==> src/rtl/axi_lite_gpio_slave.sv <==
// AXI4-Lite GPIO slave: OUT/OE registers, synchronized pad inputs and
// rising-edge capture register.
// Ports:
//   aclk, aresetn        clock, asynchronous active-low reset
//   s_aw*/s_w*/s_b*      AXI4-Lite write address/data/response channels
//   s_ar*/s_r*           AXI4-Lite read address/data channels
//   gpio_in              asynchronous pad inputs
//   gpio_out, gpio_oe    pad output data and output enables (1 = drive)
module axi_lite_gpio_slave #(
  parameter int unsigned GPIO_W = 16,
  parameter int unsigned ADDR_W = 8
) (
  input  logic              aclk,
  input  logic              aresetn,
  input  logic [ADDR_W-1:0] s_awaddr,
  input  logic              s_awvalid,
  output logic              s_awready,
  input  logic [31:0]       s_wdata,
  input  logic [3:0]        s_wstrb,
  input  logic              s_wvalid,
  output logic              s_wready,
  output logic [1:0]        s_bresp,
  output logic              s_bvalid,
  input  logic              s_bready,
  input  logic [ADDR_W-1:0] s_araddr,
  input  logic              s_arvalid,
  output logic              s_arready,
  output logic [31:0]       s_rdata,
  output logic [1:0]        s_rresp,
  output logic              s_rvalid,
  input  logic              s_rready,
  input  logic [GPIO_W-1:0] gpio_in,
  output logic [GPIO_W-1:0] gpio_out,
  output logic [GPIO_W-1:0] gpio_oe
);

  localparam int unsigned DATA_W = 32;
  localparam logic [1:0] RESP_OKAY   = 2'b00;
  localparam logic [1:0] RESP_SLVERR = 2'b10;
  localparam logic [ADDR_W-1:0] OFF_OUT  = ADDR_W'(4'h0);
  localparam logic [ADDR_W-1:0] OFF_OE   = ADDR_W'(4'h4);
  localparam logic [ADDR_W-1:0] OFF_IN   = ADDR_W'(4'h8);
  localparam logic [ADDR_W-1:0] OFF_EDGE = ADDR_W'(4'hC);

  typedef enum logic {W_IDLE, W_RESP} wstate_e;
  typedef enum logic {R_IDLE, R_DATA} rstate_e;

  // Byte strobes expanded to a per-bit mask over the implemented GPIO bits.
  function automatic logic [GPIO_W-1:0] strb_mask(input logic [3:0] strb);
    return GPIO_W'({{8{strb[3]}}, {8{strb[2]}}, {8{strb[1]}}, {8{strb[0]}}});
  endfunction

  wstate_e           wstate_q, wstate_d;
  rstate_e           rstate_q, rstate_d;
  logic              aw_held_q, aw_held_d, w_held_q, w_held_d;
  logic [ADDR_W-1:0] awaddr_q;
  logic [GPIO_W-1:0] wdata_q, wmask_q;
  logic              awready_q, awready_d, wready_q, wready_d;
  logic              bvalid_q, bvalid_d, arready_q, arready_d, rvalid_q, rvalid_d;
  logic [1:0]        bresp_q, bresp_d, rresp_q, rresp_d;
  logic [DATA_W-1:0] rdata_q, rdata_d;
  logic [GPIO_W-1:0] out_q, out_d, oe_q, oe_d, edge_q, edge_d, edge_clr;
  // sync3_q is the previous-cycle copy of the synchronized input for edge detect.
  logic [GPIO_W-1:0] sync1_q, sync2_q, sync3_q;

  logic              aw_hs, w_hs, ar_hs, wr_en, wr_ok;
  logic [ADDR_W-1:0] wr_addr;
  logic [GPIO_W-1:0] wr_data, wr_mask;
  logic [DATA_W-1:0] rd_data;
  logic [1:0]        rd_resp;
  logic              unused_wdata;

  assign unused_wdata = ^s_wdata;

  assign aw_hs   = s_awvalid & awready_q;
  assign w_hs    = s_wvalid & wready_q;
  assign ar_hs   = s_arvalid & arready_q;
  // Use the live channel in its handshake cycle, the captured copy otherwise.
  assign wr_addr = aw_hs ? s_awaddr : awaddr_q;
  assign wr_data = w_hs ? s_wdata[GPIO_W-1:0] : wdata_q;
  assign wr_mask = w_hs ? strb_mask(s_wstrb) : wmask_q;
  assign wr_ok   = (wr_addr == OFF_OUT) || (wr_addr == OFF_OE) || (wr_addr == OFF_EDGE);

  // Write FSM: collect AW and W in any order, commit, then hold B until taken.
  always_comb begin
    wstate_d  = wstate_q;
    aw_held_d = aw_held_q;
    w_held_d  = w_held_q;
    awready_d = 1'b0;
    wready_d  = 1'b0;
    bvalid_d  = bvalid_q;
    bresp_d   = bresp_q;
    wr_en     = 1'b0;
    case (wstate_q)
      W_IDLE: begin
        aw_held_d = aw_held_q | aw_hs;
        w_held_d  = w_held_q | w_hs;
        if (aw_held_d && w_held_d) begin
          wr_en     = 1'b1;
          wstate_d  = W_RESP;
          bvalid_d  = 1'b1;
          bresp_d   = wr_ok ? RESP_OKAY : RESP_SLVERR;
          aw_held_d = 1'b0;
          w_held_d  = 1'b0;
        end else begin
          awready_d = ~aw_held_d;
          wready_d  = ~w_held_d;
        end
      end
      W_RESP: begin
        if (s_bready) begin
          bvalid_d  = 1'b0;
          wstate_d  = W_IDLE;
          awready_d = 1'b1;
          wready_d  = 1'b1;
        end
      end
      default: wstate_d = W_IDLE;
    endcase
  end

  // Read decode of the live AR address; register values are pre-update.
  always_comb begin
    rd_data = '0;
    rd_resp = RESP_OKAY;
    case (s_araddr)
      OFF_OUT:  rd_data = DATA_W'(out_q);
      OFF_OE:   rd_data = DATA_W'(oe_q);
      OFF_IN:   rd_data = DATA_W'(sync2_q);
      OFF_EDGE: rd_data = DATA_W'(edge_q);
      default:  rd_resp = RESP_SLVERR;
    endcase
  end

  // Read FSM: capture data on AR handshake, hold R until taken.
  always_comb begin
    rstate_d  = rstate_q;
    arready_d = 1'b0;
    rvalid_d  = rvalid_q;
    rdata_d   = rdata_q;
    rresp_d   = rresp_q;
    case (rstate_q)
      R_IDLE: begin
        if (ar_hs) begin
          rstate_d = R_DATA;
          rvalid_d = 1'b1;
          rdata_d  = rd_data;
          rresp_d  = rd_resp;
        end else begin
          arready_d = 1'b1;
        end
      end
      R_DATA: begin
        if (s_rready) begin
          rvalid_d  = 1'b0;
          rstate_d  = R_IDLE;
          arready_d = 1'b1;
        end
      end
      default: rstate_d = R_IDLE;
    endcase
  end

  // Register file update; a same-cycle edge set wins over a W1C clear.
  always_comb begin
    out_d    = out_q;
    oe_d     = oe_q;
    edge_clr = '0;
    if (wr_en) begin
      case (wr_addr)
        OFF_OUT:  out_d    = (out_q & ~wr_mask) | (wr_data & wr_mask);
        OFF_OE:   oe_d     = (oe_q & ~wr_mask) | (wr_data & wr_mask);
        OFF_EDGE: edge_clr = wr_data & wr_mask;
        default:  ;
      endcase
    end
    edge_d = (edge_q & ~edge_clr) | (sync2_q & ~sync3_q);
  end

  // State and datapath registers.
  always_ff @(posedge aclk or negedge aresetn) begin
    if (!aresetn) begin
      wstate_q  <= W_IDLE;
      rstate_q  <= R_IDLE;
      aw_held_q <= 1'b0;
      w_held_q  <= 1'b0;
      awaddr_q  <= '0;
      wdata_q   <= '0;
      wmask_q   <= '0;
      awready_q <= 1'b0;
      wready_q  <= 1'b0;
      bvalid_q  <= 1'b0;
      bresp_q   <= 2'b00;
      arready_q <= 1'b0;
      rvalid_q  <= 1'b0;
      rresp_q   <= 2'b00;
      rdata_q   <= '0;
      out_q     <= '0;
      oe_q      <= '0;
      edge_q    <= '0;
      sync1_q   <= '0;
      sync2_q   <= '0;
      sync3_q   <= '0;
    end else begin
      wstate_q  <= wstate_d;
      rstate_q  <= rstate_d;
      aw_held_q <= aw_held_d;
      w_held_q  <= w_held_d;
      if (aw_hs) awaddr_q <= s_awaddr;
      if (w_hs) begin
        wdata_q <= s_wdata[GPIO_W-1:0];
        wmask_q <= strb_mask(s_wstrb);
      end
      awready_q <= awready_d;
      wready_q  <= wready_d;
      bvalid_q  <= bvalid_d;
      bresp_q   <= bresp_d;
      arready_q <= arready_d;
      rvalid_q  <= rvalid_d;
      rresp_q   <= rresp_d;
      rdata_q   <= rdata_d;
      out_q     <= out_d;
      oe_q      <= oe_d;
      edge_q    <= edge_d;
      sync1_q   <= gpio_in;
      sync2_q   <= sync1_q;
      sync3_q   <= sync2_q;
    end
  end

  assign s_awready = awready_q;
  assign s_wready  = wready_q;
  assign s_bvalid  = bvalid_q;
  assign s_bresp   = bresp_q;
  assign s_arready = arready_q;
  assign s_rvalid  = rvalid_q;
  assign s_rresp   = rresp_q;
  assign s_rdata   = rdata_q;
  assign gpio_out  = out_q;
  assign gpio_oe   = oe_q;

endmodule

==> config.mk <==
export PLATFORM = asap7
export DESIGN_NAME = axi_lite_gpio_slave
export DESIGN_NICKNAME = d
export VERILOG_FILES = /design/src/rtl/axi_lite_gpio_slave.sv
export SDC_FILE = /design/constraint.sdc
export NUM_CORES = 1
export LEC_CHECK = 0
export BUFFER_PORTS_ARGS = -buffer_cell BUFx2_ASAP7_75t_R
export CAP_MARGIN = 30
export CORE_MARGIN = 1
export CORE_UTILIZATION = 45
export CORNER = TC
export CTS_BUF_LIST = BUFx16f_ASAP7_75t_R
export DETAILED_ROUTE_END_ITERATION = 16
export GPL_TIMING_DRIVEN = 1
export HOLD_SLACK_MARGIN = 6.0
export MAX_ROUTING_LAYER = M5
export PLACE_DENSITY = 0.65
export SYNTH_ARGS = -nofsm -noshare
export SYNTH_HDL_FRONTEND = slang
export SYNTH_SLANG_ARGS = --single-unit
==> constraint.sdc <==
# times in ps, capacitances in fF
create_clock -name aclk -period 570 [get_ports aclk]
set_input_delay 28.5 -clock aclk [delete_from_list [all_inputs] [get_ports aclk]]
set_output_delay 28.5 -clock aclk [all_outputs]
set_load 0.5 [all_outputs]
==> summary by stage, run 1 <==
Timing
The number of failing hold endpoints at the final stage is 0. Dividing the final minimum period by the clock period gives a little under three quarters. Setup repair after global routing left no endpoint under its margin.

The worst-case clock skew is 6.79 ps. The final setup TNS is 0 ps. The total count of max-transition violations in the final report is 0. The headroom to the max-slew limit is 29.0%. Setup violations remaining at the end of the flow were counted as 0. Timing would allow up to ~2500 MHz. The transition time at the pin with the least slew margin is ~230 ps. Subtracting the final worst setup slack from the clock period gives roughly 410 ps.

Worst setup path
The startpoint of the most critical register-to-register path is s_awready$_DFF_PN0_. The peak fanout along the critical path is 26. The startpoint-to-endpoint class of the critical path is reg -> reg. The startpoint class of the critical path is a flop. The endpoint identified for the worst register-to-register timing path is edge_q[7]$_DFF_PN0_. STA classifies the critical path endpoint as a flop.

Measured in cells, the most critical reg-to-reg path has a length of 7. The reg-to-reg setup timing slack is 164 ps. The slowest library cell on the worst path is OR3x1.

At the worst endpoint, the arrival time is between 400 and 500 ps. The critical path contains buffers and inverters numbering 2 combined. Walking the worst path, the cells encountered are INVx4, NAND2x2, AOI21x1, OR3x1, BUFx6f, OR4x1, AO22x2. On the worst path, the slowest cell contributes a delay of around 87 ps.

The required time of the critical path is 623 ps. Grouping stages by cell kind, the critical path spends the most delay in simple AND/OR/NAND/NOR gates.

Synthesis
The average footprint of a synthesized cell is roughly 0.15 µm². In the synthesized netlist, the number of instances is just under 700. In this run, synthesis produced a sequential element count of about 160. After Yosys synthesis, full adders, half adders and majority gates account for 0% of the synthesized area. The netlist area before placement is between 100 and 150 µm². The number of unique standard cell types used by synthesis is 31.

The portion of the post-synthesis area used by sequential elements is between 50% and 60%. The dominant combinational cell family by area after synthesis is compound AO/OA/AOI/OAI gates. The share of synthesized flip-flops with an asynchronous set or reset is 100%. Summing the areas of all and, or, nand and nor instances in the mapped netlist gives between 10 and 15% of the synthesized area.

The area fraction in compound gates after synthesis is roughly 18%. Among all flip-flop cells after synthesis, the most frequent one is DFFASRHQNx1. The number of warnings printed during yosys synthesis is 1.

The synthesized netlist devotes 0% of its cell area to XOR and XNOR gates.

Layout
In the final layout, the share of cells above drive strength 1 is roughly 28%. Counting the fill cells in the layout gives between 1000 and 1500. In the layout the commonest cells are BUFx2 (182), DFFASRHQNx1 (163), TIEHIx1 (163). In the final design database the tool counted ~1100 nets. 0 antenna diodes ended up in the layout.

Leaving out fill and tap cells, the most frequent cell in the layout is BUFx2. The area growth from synthesis to layout is 26.9%. Once layout is complete, the cells apart from fillers number ~1200.

Worst hold path
The sink of the worst hold path is awaddr_q[7]$_DFF_PN0_. The startpoint identified for the worst hold timing path is s_awaddr[7]. The number of stages on the worst hold path is 3. The type of the worst min-delay path is in -> reg.

Routing
In the routed layout, each cell is associated on average with a via count of ~6.4. The number of DRC markers in iteration 0 is 140. The residual DRC count is 0. The detailed router placed about 7400 vias in this run.

The number of antenna-violating nets in the routed design is 0. After detailed routing, the average wire length per cell comes to between 1.5 and 2 µm. The total length of routed wires is between 2 and 2.5 mm. The first detailed-routing pass took 4 iterations.

Power
The analysis attributes to cell leakage a power of between 90 and 100 nW. For this design the ratio of total power to cell area is a little over 8000 nW/µm². The worst-case IR drop observed on VDD is about 3.5 mV.

Clock network
The clock latency at the later pin of the worst-skew pair is between 60 and 70 ps. The longest clock path from root to sink contains 2 buffers. Clock-pin slew was measured on the worst setup and hold paths at 15 ps. The cell chosen for the clock root is BUFx16f.

The number of buffers inserted during clock tree synthesis is 17. The sink count of the clock tree is between 150 and 200. The clock tree from TritonCTS is built.

The number of resized instances in the post-cts repair step is 0. The H-tree was split into 4 levels.

Floorplanning
The starting density of the core is 46.0%. For this design the top-level I/O count stands at 148. The area of the die is a little over 300 µm². The number of core rows is 56. The total core area is roughly 230 µm². The y dimension of the die is 17.4 µm. The die is about 17 µm wide.

Global routing
The largest net degree at the start of global routing is roughly 70. The leftover overflow at the end of global routing is 0. The via count of the first global-routing pass was 7112. The wire length of the first global-routing pass is roughly 3.5 mm. Global routing used a little under an eighth of the available tracks.

Status
The run finished with clean final reports.

Run
The tool flagged a number of max-cap violations equal to 0.

Placement
The total placed cells including tap cells is 1054. Once detailed placement completed, the half-perimeter wirelength came to approximately 1.5 mm. The number of I/O port buffers is 111.

The congestion estimate from routability-driven global placement came to between 0.5 and 0.6.
worst reg2reg max path: cells and delay by family (launching register included):
family | cells | stage delay, ps
AO/OA/AOI/OAI | 2 | 62
buffers and inverters | 2 | 76
AND/OR/NAND/NOR | 3 | 183
flip-flops | 1 | 76
flip-flops by register name, summed over array words and instances (netlist names):
signal     flops
aw_held_q      1
s_awready      1
edge_q        16
s_rdata       16
s_wready       1
gpio_out      16
sync1_q       16
rstate_q       1
s_bvalid       1
awaddr_q       8
s_bresp        1
wmask_q       16
sync3_q       16
gpio_oe       16
s_rresp        1
s_rvalid       1
wstate_q       1
sync2_q       16
wdata_q       16
s_arready      1
w_held_q       1
Yosys cell counts (3+ instances only):
cell type / number / area (µm²)
AO21x1: 51 / 4.46
DFFASRHQNx1: 163 / 61.8
AND4x1: 8 / 0.816
AND2x2: 15 / 1.31
NOR2x1: 18 / 1.57
AO22x2: 15 / 2.19
OR3x1: 12 / 1.05
BUFx3: 3 / 0.262
OA21x2: 12 / 1.22
INVx1: 143 / 6.25
NAND2x1: 27 / 2.36
OR4x1: 44 / 4.49
OAI22x1: 10 / 1.46
AND3x1: 38 / 3.32
BUFx2: 43 / 3.13
OAI21x1: 39 / 4.55
AOI21x1: 17 / 1.98
OA211x2: 22 / 2.57
cell type report:
cell class	instances	area (µm²)	area share, %
multi-input combinational	336	34.5	25.4
clock inverter	15	2.16	1.59
tie	181	7.92	5.85
clock buffer	17	5.45	4.03
tap	112	3.27	2.41
inverter	147	6.53	4.82
sequential	163	61.8	45.6
timing repair buffer	187	13.8	10.2
per-stage QoR:
stage | area [µm²] | utilization (%) | setup WS, ps | total power [W] | hold WS (ps)
final | 135 | 58.4 | 164 | 0.00110 | 9.10
after global placement | 123 | 52.8 | 177 | 0.000711 | 33.9
after CTS | 135 | 58.3 | 168 | 0.00110 | 6.08
after detailed placement | 123 | 52.8 | 173 | 0.000714 | 34.0
after global routing | 135 | 58.4 | 152 | 0.00113 | 7.00
after floorplan | 114 | - | 275 | 0.000656 | 7.34
power by group:
group | internal [W] | switching [W] | total [W]
clock | 0.000220 | 0.000162 | 0.000382
sequential | 0.000396 | 0.0000335 | 0.000429
combinational | 0.000101 | 0.000185 | 0.000287
total | 0.000717 | 0.000381 | 0.00110
how the worst max path moves through the flow:
| stage | start | endpoint | slack, ps | cells past startpoint |
|---|---|---|---|---|
| 3_5_place_dp | s_awready$_DFF_PN0_ | gpio_out[8]$_DFFE_PN0P_ | 173 | 7 |
| 6_report | s_awready$_DFF_PN0_ | edge_q[7]$_DFF_PN0_ | 164 | 7 |
| 5_1_grt | s_awready$_DFF_PN0_ | edge_q[8]$_DFF_PN0_ | 152 | 7 |
| 3_3_place_gp | s_awready$_DFF_PN0_ | gpio_out[7]$_DFFE_PN0P_ | 177 | 7 |
| 2_1_floorplan | s_awready$_DFF_PN0_ | gpio_out[15]$_DFFE_PN0P_ | 275 | 8 |
| 4_1_cts | s_awready$_DFF_PN0_ | edge_q[7]$_DFF_PN0_ | 168 | 7 |
metal layers:
layer,vias to the layer above,wire length [µm],global-route usage (%)
M4,88,207,2.80
M7,-,0,-
M2,4132,785,20.1
M3,438,1140,19.0
M6,0,0,-
M5,0,78,2.60
M1,2771,-,-
cells by family (layout without fill, tap and decap cells):
logic type | count (synthesis) | in the layout
AND/OR/NAND/NOR | 168 | 168
other | 2 | 181
buffers and inverters | 195 | 366
AO/OA/AOI/OAI | 168 | 168
flip-flops | 163 | 163
repair_timing:
action / CTS / global route
hold buffers: 68 / 4
endpoints found under the hold margin: 64 / 6
setup buffers: 0 / 0
(Power assumes the default switching activity.)
==> run 2, diff against run 1 <==
- PLACE_DENSITY: 0.65 -> 0.67
- clock period: 570 -> 340 ps (I/O delays scaled with it)
==> summary by stage, run 2 (synthesis results as in run 1) <==
Status
Outcome: completed (unchanged).

Power
The static leakage is 100 nW (was 97.4 nW). The clock power share is 34.0% (was 34.8%). The design internal power is 0.00121 W (was 0.000717 W). The worst IR drop on VDD is 6.04 mV (was 3.47 mV).

The fraction of power consumed by combinational cells was 26.9% (was 26.1%). The cell area power density came to 13400 nW/µm² (was 8110 nW/µm²). The post-layout total power is 0.00184 W (was 0.00110 W). The switching power as a share of total power is 34.4% (was 34.7%). The switching component of the power came to 0.000634 W (was 0.000381 W). The part of the total power dissipated in sequential elements is 39.2% (was 39.1%).

Worst setup path
The startpoint-to-endpoint class of the critical path is reg -> reg (unchanged). The data arrival time of the critical path came to 384 ps (was 459 ps). The delay of the slowest critical-path stage is 76 ps (was 87 ps).

The startpoint class of the critical path was a flop (unchanged). The peak fanout along the critical path is 49 (was 26). The slowest library cell on the worst path is DFFASRHQNx1 (was OR3x1). Ordered list of cells on the worst path: INVx4, AND2x2, OA21x2, OR3x1, BUFx6f, OR4x1, AO22x1 (was INVx4, NAND2x2, AOI21x1, OR3x1, BUFx6f, OR4x1, AO22x2). The required time of the critical path was 390 ps (was 623 ps). The endpoint kind of the worst setup timing path is a flop (unchanged).

Timing
The transition time at the pin with the least slew margin is 182 ps (was 227 ps). The achievable frequency was 2990 MHz (was 2460 MHz). Unrepaired setup endpoints after global routing: false (unchanged). The worst-case clock skew is 11.8 ps (was 6.79 ps). The total count of max-transition violations in the final report is 0 (unchanged). The number of failing hold endpoints at the final stage is 0 (unchanged). The final-report setup violation count is 0 (unchanged). The final setup TNS was 0 ps (unchanged). The post-route fraction of the period consumed by the critical path was 98.4% (was 71.2%). The headroom to the max-slew limit is 43.0% (was 29.0%). The minimum clock period was 334 ps (was 406 ps).

Clock network
The total setup buffers inserted after CTS is 0 (unchanged). The number of resized instances in the post-cts repair step is 0 (unchanged). The cell chosen for the clock root is BUFx16f (unchanged). The clock transition at the registers of the reported paths came to 14 ps (was 15 ps).

The total of hold buffers inserted after clock tree synthesis is 99 (was 68). The sink count of the clock tree is 163 (unchanged). The clock tree from TritonCTS is built (unchanged). The maximum count of clock buffers along a single path is 2 (unchanged).

The clock latency at the later pin of the worst-skew pair was 64 ps (was 62 ps). The number of buffers inserted during clock tree synthesis was 17 (unchanged). The depth of the CTS H-tree is 4 (unchanged).

Routing
The via count of the routed design is 7483 (was 7429). The total length of routed wires is 2.23 mm (was 2.21 mm). The via count normalized by instance count is 6.27 (was 6.42).

The number of antenna-violating nets in the routed design was 0 (unchanged). The number of detailed-route iterations in the first pass was 4 (unchanged). The residual DRC count was 0 (unchanged). The detail-routed net length per standard cell is 1.87 µm (was 1.91 µm). The number of DRC markers in iteration 0 came to 175 (was 140).

Floorplanning
The area of the die is 303 µm² (unchanged). The number of core rows is 56 (unchanged). The starting density of the core is 46.0% (unchanged). The total core area is 232 µm² (unchanged). The x dimension of the die is 17.4 µm (unchanged). The boundary pin count is 148 (unchanged).

The y dimension of the die is 17.4 µm (unchanged).

Layout
The final net count is 1143 (was 1108). Most used cells in the layout excluding fill and tap cells: BUFx2 (211), DFFASRHQNx1 (163), TIEHIx1 (163) (was BUFx2 (182), DFFASRHQNx1 (163), TIEHIx1 (163)). The ratio of cells with drive above 1 in the final layout was 30.1% (was 27.7%). The area growth from synthesis to layout came to 29.1% (was 26.9%). The number of antenna repair diodes is 0 (unchanged). The most common cell after layout, fill and taps aside is BUFx2 (unchanged).

Global routing
The global routing's busiest layer is M2 (unchanged). The via count of the first global-routing pass came to 7243 (was 7112). The largest net degree at the start of global routing is 54 (was 69). The M4 usage in global routing came to 2.79% (was 2.80%). The leftover overflow at the end of global routing is 0 (unchanged).

The wire length of the first global-routing pass is 3.55 mm (was 3.52 mm). The M2 global-route usage is 20.3% (was 20.1%). The total global routing track utilization is 12.0% (was 11.9%). The routing usage on M3 is 19.4% (was 19.0%).

Worst hold path
The type of the worst min-delay path is in -> reg (unchanged).

Placement
The final RePlAce weighted congestion came to 0.598 (was 0.591). The number of I/O port buffers was 111 (unchanged). The post-DP HPWL is 1.55 mm (was 1.54 mm).

Run
The number of maximum-capacitance violations is 0 (unchanged).
run 2: cell types whose count changed in the layout (fill, tap and decap cells not counted), sizes merged:
cell	change
INV	+2
BUF	+35
CKINVDC	-2
run 2: final cells by class:
cell class	count	area, µm²
multi-input combinational	336	34.5
inverter	147	6.53
sequential	163	61.8
timing repair buffer	222	16.7
clock inverter	15	1.56
tap	112	3.27
tie	181	7.92
fill	1253	94.2
clock buffer	17	5.45
run 2: routing by layer:
layer  wire length [µm]  up-vias
M7                    0        -
M6                    0        0
M5                   61        0
M4                  206       79
M3                 1160      427
M2                  798     4136
M1                    -     2841
run 2: path summary, 6_finish.rpt:
| check | start | end | slack [ps] | cells after the start |
|---|---|---|---|---|
| max in group asynchronous | aresetn | s_rdata[9]$_DFFE_PN0P_ | 213 | 5 |
| worst min-delay path | gpio_in[0] | sync1_q[0]$_DFF_PN0_ | 8 | 4 |
| worst max register to register | s_awready$_DFF_PN0_ | edge_q[15]$_DFF_PN0_ | 6 | 7 |
| worst max-delay path | s_awready$_DFF_PN0_ | edge_q[15]$_DFF_PN0_ | 6 | 7 |
| worst min register to register | sync1_q[13]$_DFF_PN0_ | sync2_q[13]$_DFF_PN0_ | 42 | 1 |
| min in group asynchronous | aresetn | sync3_q[15]$_DFF_PN0_ | 12 | 4 |
run 2: power by group through the flow:
stage,combinational [W],sequential (W),clock [W]
finish,0.000494,0.000721,0.000625
global route,0.000521,0.000727,0.000647
CTS,0.000493,0.000722,0.000629
detailed placement,0.000469,0.000731,0
global placement,0.000464,0.000730,0
floorplan,0.000375,0.000724,0
run 2: worst max-delay path: cells and delay by family (launching register included):
| family | cells | cell delay [ps] |
|---|---|---|
| flip-flops | 1 | 76 |
| AND/OR/NAND/NOR | 3 | 114 |
| AO/OA/AOI/OAI | 2 | 57 |
| buffers and inverters | 2 | 45 |
run 2: through the flow:
stage	std cells	utilization (%)	worst slack (ps)	hold WS, ps	area (µm²)
6_report	1193	59.4	5.60	8.32	138
3_3_place_gp	1060	53.2	32.5	22.4	123
2_1_floorplan	875	-	45.4	-4.16	114
4_1_cts	1191	59.3	25.8	6.23	138
3_5_place_dp	1060	53.2	31.1	22.5	123
5_1_grt	1193	59.4	5.70	6.13	138
==> run 3, diff against run 2 <==
==> constraint.sdc (replaced) <==
# times in ps, capacitances in fF
create_clock -name aclk -period 340 [get_ports aclk]
set_input_delay 34 -clock aclk [delete_from_list [all_inputs] [get_ports aclk]]
set_output_delay 34 -clock aclk [all_outputs]
set_load 0.5 [all_outputs]
==> summary by stage, run 3 (synthesis results as in run 1) <==
Timing
The final-report setup violation count came to 0 (unchanged). The final hold slack came to 5.97 ps (was 8.32 ps). The transition time at the pin with the least slew margin came to 183 ps (was 182 ps).

The minimum clock period is 325 ps (was 334 ps). The worst-case clock skew is 11.4 ps (was 11.8 ps). The post-route fraction of the period consumed by the critical path came to 95.5% (was 98.4%).

The total count of max-transition violations in the final report is 0 (unchanged). The headroom to the max-slew limit is 42.9% (was 43.0%). The number of failing hold endpoints at the final stage is 0 (unchanged). The final setup TNS came to 0 ps (unchanged). The achievable frequency is 3080 MHz (was 2990 MHz). Unrepaired setup endpoints after global routing: false (unchanged).

Floorplanning
The boundary pin count came to 148 (unchanged). The area of the die came to 303 µm² (unchanged). The x dimension of the die is 17.4 µm (unchanged).

The y dimension of the die is 17.4 µm (unchanged). The number of core rows is 56 (unchanged). The starting density of the core came to 46.0% (unchanged). The total core area was 232 µm² (unchanged).

Power
The worst IR drop on VDD is 6.34 mV (was 6.04 mV). The cell area power density is 13500 nW/µm² (was 13400 nW/µm²). The switching power as a share of total power was 34.2% (was 34.4%). The switching component of the power is 0.000620 W (was 0.000634 W). The fraction of power consumed by combinational cells is 26.6% (was 26.9%). The design internal power was 0.00119 W (was 0.00121 W). The static leakage is 97.1 nW (was 100 nW). The clock power share is 33.6% (was 34.0%). The part of the total power dissipated in sequential elements came to 39.8% (was 39.2%).

Placement
The post-DP HPWL came to 1.56 mm (was 1.55 mm). The final RePlAce weighted congestion is 0.594 (was 0.598). The number of I/O port buffers is 111 (unchanged).

Clock network
The number of resized instances in the post-cts repair step came to 0 (unchanged). The depth of the CTS H-tree is 4 (unchanged). The number of buffers inserted during clock tree synthesis is 17 (unchanged).

The cell chosen for the clock root is BUFx16f (unchanged). The clock latency at the later pin of the worst-skew pair came to 64 ps (about the same). The clock transition at the registers of the reported paths is 14 ps (about the same). The maximum count of clock buffers along a single path is 2 (unchanged). The sink count of the clock tree is 163 (unchanged). The clock tree from TritonCTS is built (unchanged).

Layout
The most common cell after layout, fill and taps aside is BUFx2 (unchanged). The area growth from synthesis to layout is 25.8% (was 29.1%). The ratio of cells with drive above 1 in the final layout is 27.1% (was 30.1%).

The area occupied by multi-input gates is 34.5 µm² (unchanged). The final net count was 1101 (was 1143). The number of antenna repair diodes was 0 (unchanged).

The fill cell total of the finished layout was 1259 (was 1253). Most used cells in the layout excluding fill and tap cells: BUFx2 (168), DFFASRHQNx1 (163), TIEHIx1 (163) (was BUFx2 (211), DFFASRHQNx1 (163), TIEHIx1 (163)). The area used by sequential logic in the layout is 61.8 µm² (unchanged).

Worst setup path
The data arrival time of the critical path is 374 ps (was 384 ps). The required time of the critical path is 389 ps (was 390 ps). The slowest library cell on the worst path is DFFASRHQNx1 (unchanged).

The startpoint-to-endpoint class of the critical path is reg -> reg (unchanged). The buffers plus inverters on the worst setup path is 2 (unchanged). The endpoint kind of the worst setup timing path is a flop (unchanged). The peak fanout along the critical path is 51 (was 49). The delay of the slowest critical-path stage is 61 ps (was 76 ps). The startpoint class of the critical path is a flop (unchanged). The cell family with the largest share of critical-path delay is simple AND/OR/NAND/NOR gates (unchanged). Ordered list of cells on the worst path: INVx3, NAND2x2, BUFx6f, NOR2x1, AO21x1, OR4x1, AO22x2 (was INVx4, AND2x2, OA21x2, OR3x1, BUFx6f, OR4x1, AO22x1).

Global routing
The total global routing track utilization is 11.9% (was 12.0%). The wire length of the first global-routing pass is 3.53 mm (was 3.55 mm). The via count of the first global-routing pass was 7108 (was 7243).

The largest net degree at the start of global routing is 61 (was 54). The leftover overflow at the end of global routing is 0 (unchanged).

Routing
The M4 routed wirelength is 180 µm (was 206 µm). The number of detailed-route iterations in the first pass is 4 (unchanged). The via count of the routed design is 7379 (was 7483).

The residual DRC count was 0 (unchanged). The length of routed M3 wiring is 1.16 mm (about the same). The number of antenna-violating nets in the routed design is 0 (unchanged). The number of DRC markers in iteration 0 is 152 (was 175). The wire length on M2 is 802 µm (was 798 µm). The via count normalized by instance count is 6.41 (was 6.27).

The detail-routed net length per standard cell is 1.92 µm (was 1.87 µm). The total length of routed wires is 2.21 mm (was 2.23 mm).

Status
Outcome: completed (unchanged).

Run
The number of maximum-capacitance violations is 0 (unchanged).

Worst hold path
The type of the worst min-delay path is in -> async (was in -> reg).
## run 3: path summary, 6_finish.rpt
| path | start | to | slack, ps | cells past startpoint |
|---|---|---|---|---|
| max | s_wready$_DFF_PN0_ | edge_q[5]$_DFF_PN0_ | 15 | 7 |
| min | aresetn | awaddr_q[5]$_DFF_PN0_ | 6 | 2 |
| max reg2reg | s_wready$_DFF_PN0_ | edge_q[5]$_DFF_PN0_ | 15 | 7 |
| min reg2reg | sync1_q[3]$_DFF_PN0_ | sync2_q[3]$_DFF_PN0_ | 42 | 1 |
| max in group asynchronous | aresetn | edge_q[13]$_DFF_PN0_ | 214 | 3 |
| min in group aclk | s_awaddr[0] | awaddr_q[0]$_DFF_PN0_ | 11 | 3 |
## run 3: final cells by class
type                            instances  area share (%)
Timing Repair Buffer                  180            10.1
Sequential cell                       163            46.1
Multi-Input combinational cell        336            25.7
Tap cell                              112            2.43
Tie cell                              181            5.90
Clock buffer                           17            4.06
Inverter                              147            4.87
Clock inverter                         15           0.869
## run 3: per-layer routing
layer	GRT usage, %	share of wire [%]	up-vias
M1	-	-	2757
M2	20.4	36	4115
M3	19.2	52	430
M4	2.66	8.1	77
M5	2.54	3.3	0
M6	-	0	0
M7	-	0	-
## run 3: per-stage QoR
step | setup slack, ps | area (µm²) | instances | total power (W) | util (%)
2_1_floorplan | 45.4 | 114 | 875 | 0.00110 | -
3_3_place_gp | 28.5 | 123 | 1061 | 0.00120 | 53.2
3_5_place_dp | 25.9 | 123 | 1061 | 0.00120 | 53.2
4_1_cts | 19.7 | 134 | 1150 | 0.00182 | 57.8
5_1_grt | 10.2 | 134 | 1151 | 0.00187 | 57.9
6_report | 15.3 | 134 | 1151 | 0.00181 | 57.9
## run 3: worst reg2reg max path: cells and delay by family (launching register included)
| kind | cells | stage delay, ps |
|---|---|---|
| simple gates | 3 | 119 |
| compound gates | 2 | 75 |
| flops | 1 | 61 |
| buf+inv | 2 | 57 |
## run 3: power by group through the flow
stage / Clock (W) / Sequential [W] / Combinational [W]
6_report: 0.000610 / 0.000722 / 0.000482
5_1_grt: 0.000631 / 0.000728 / 0.000508
4_1_cts: 0.000614 / 0.000723 / 0.000481
3_5_place_dp: 0 / 0.000732 / 0.000468
3_3_place_gp: 0 / 0.000731 / 0.000465
2_1_floorplan: 0 / 0.000724 / 0.000375
## run 3: timing repair
action	in CTS	in global routing
setup buffers	0	0
hold endpoints to repair	53	1
hold buffers	57	1
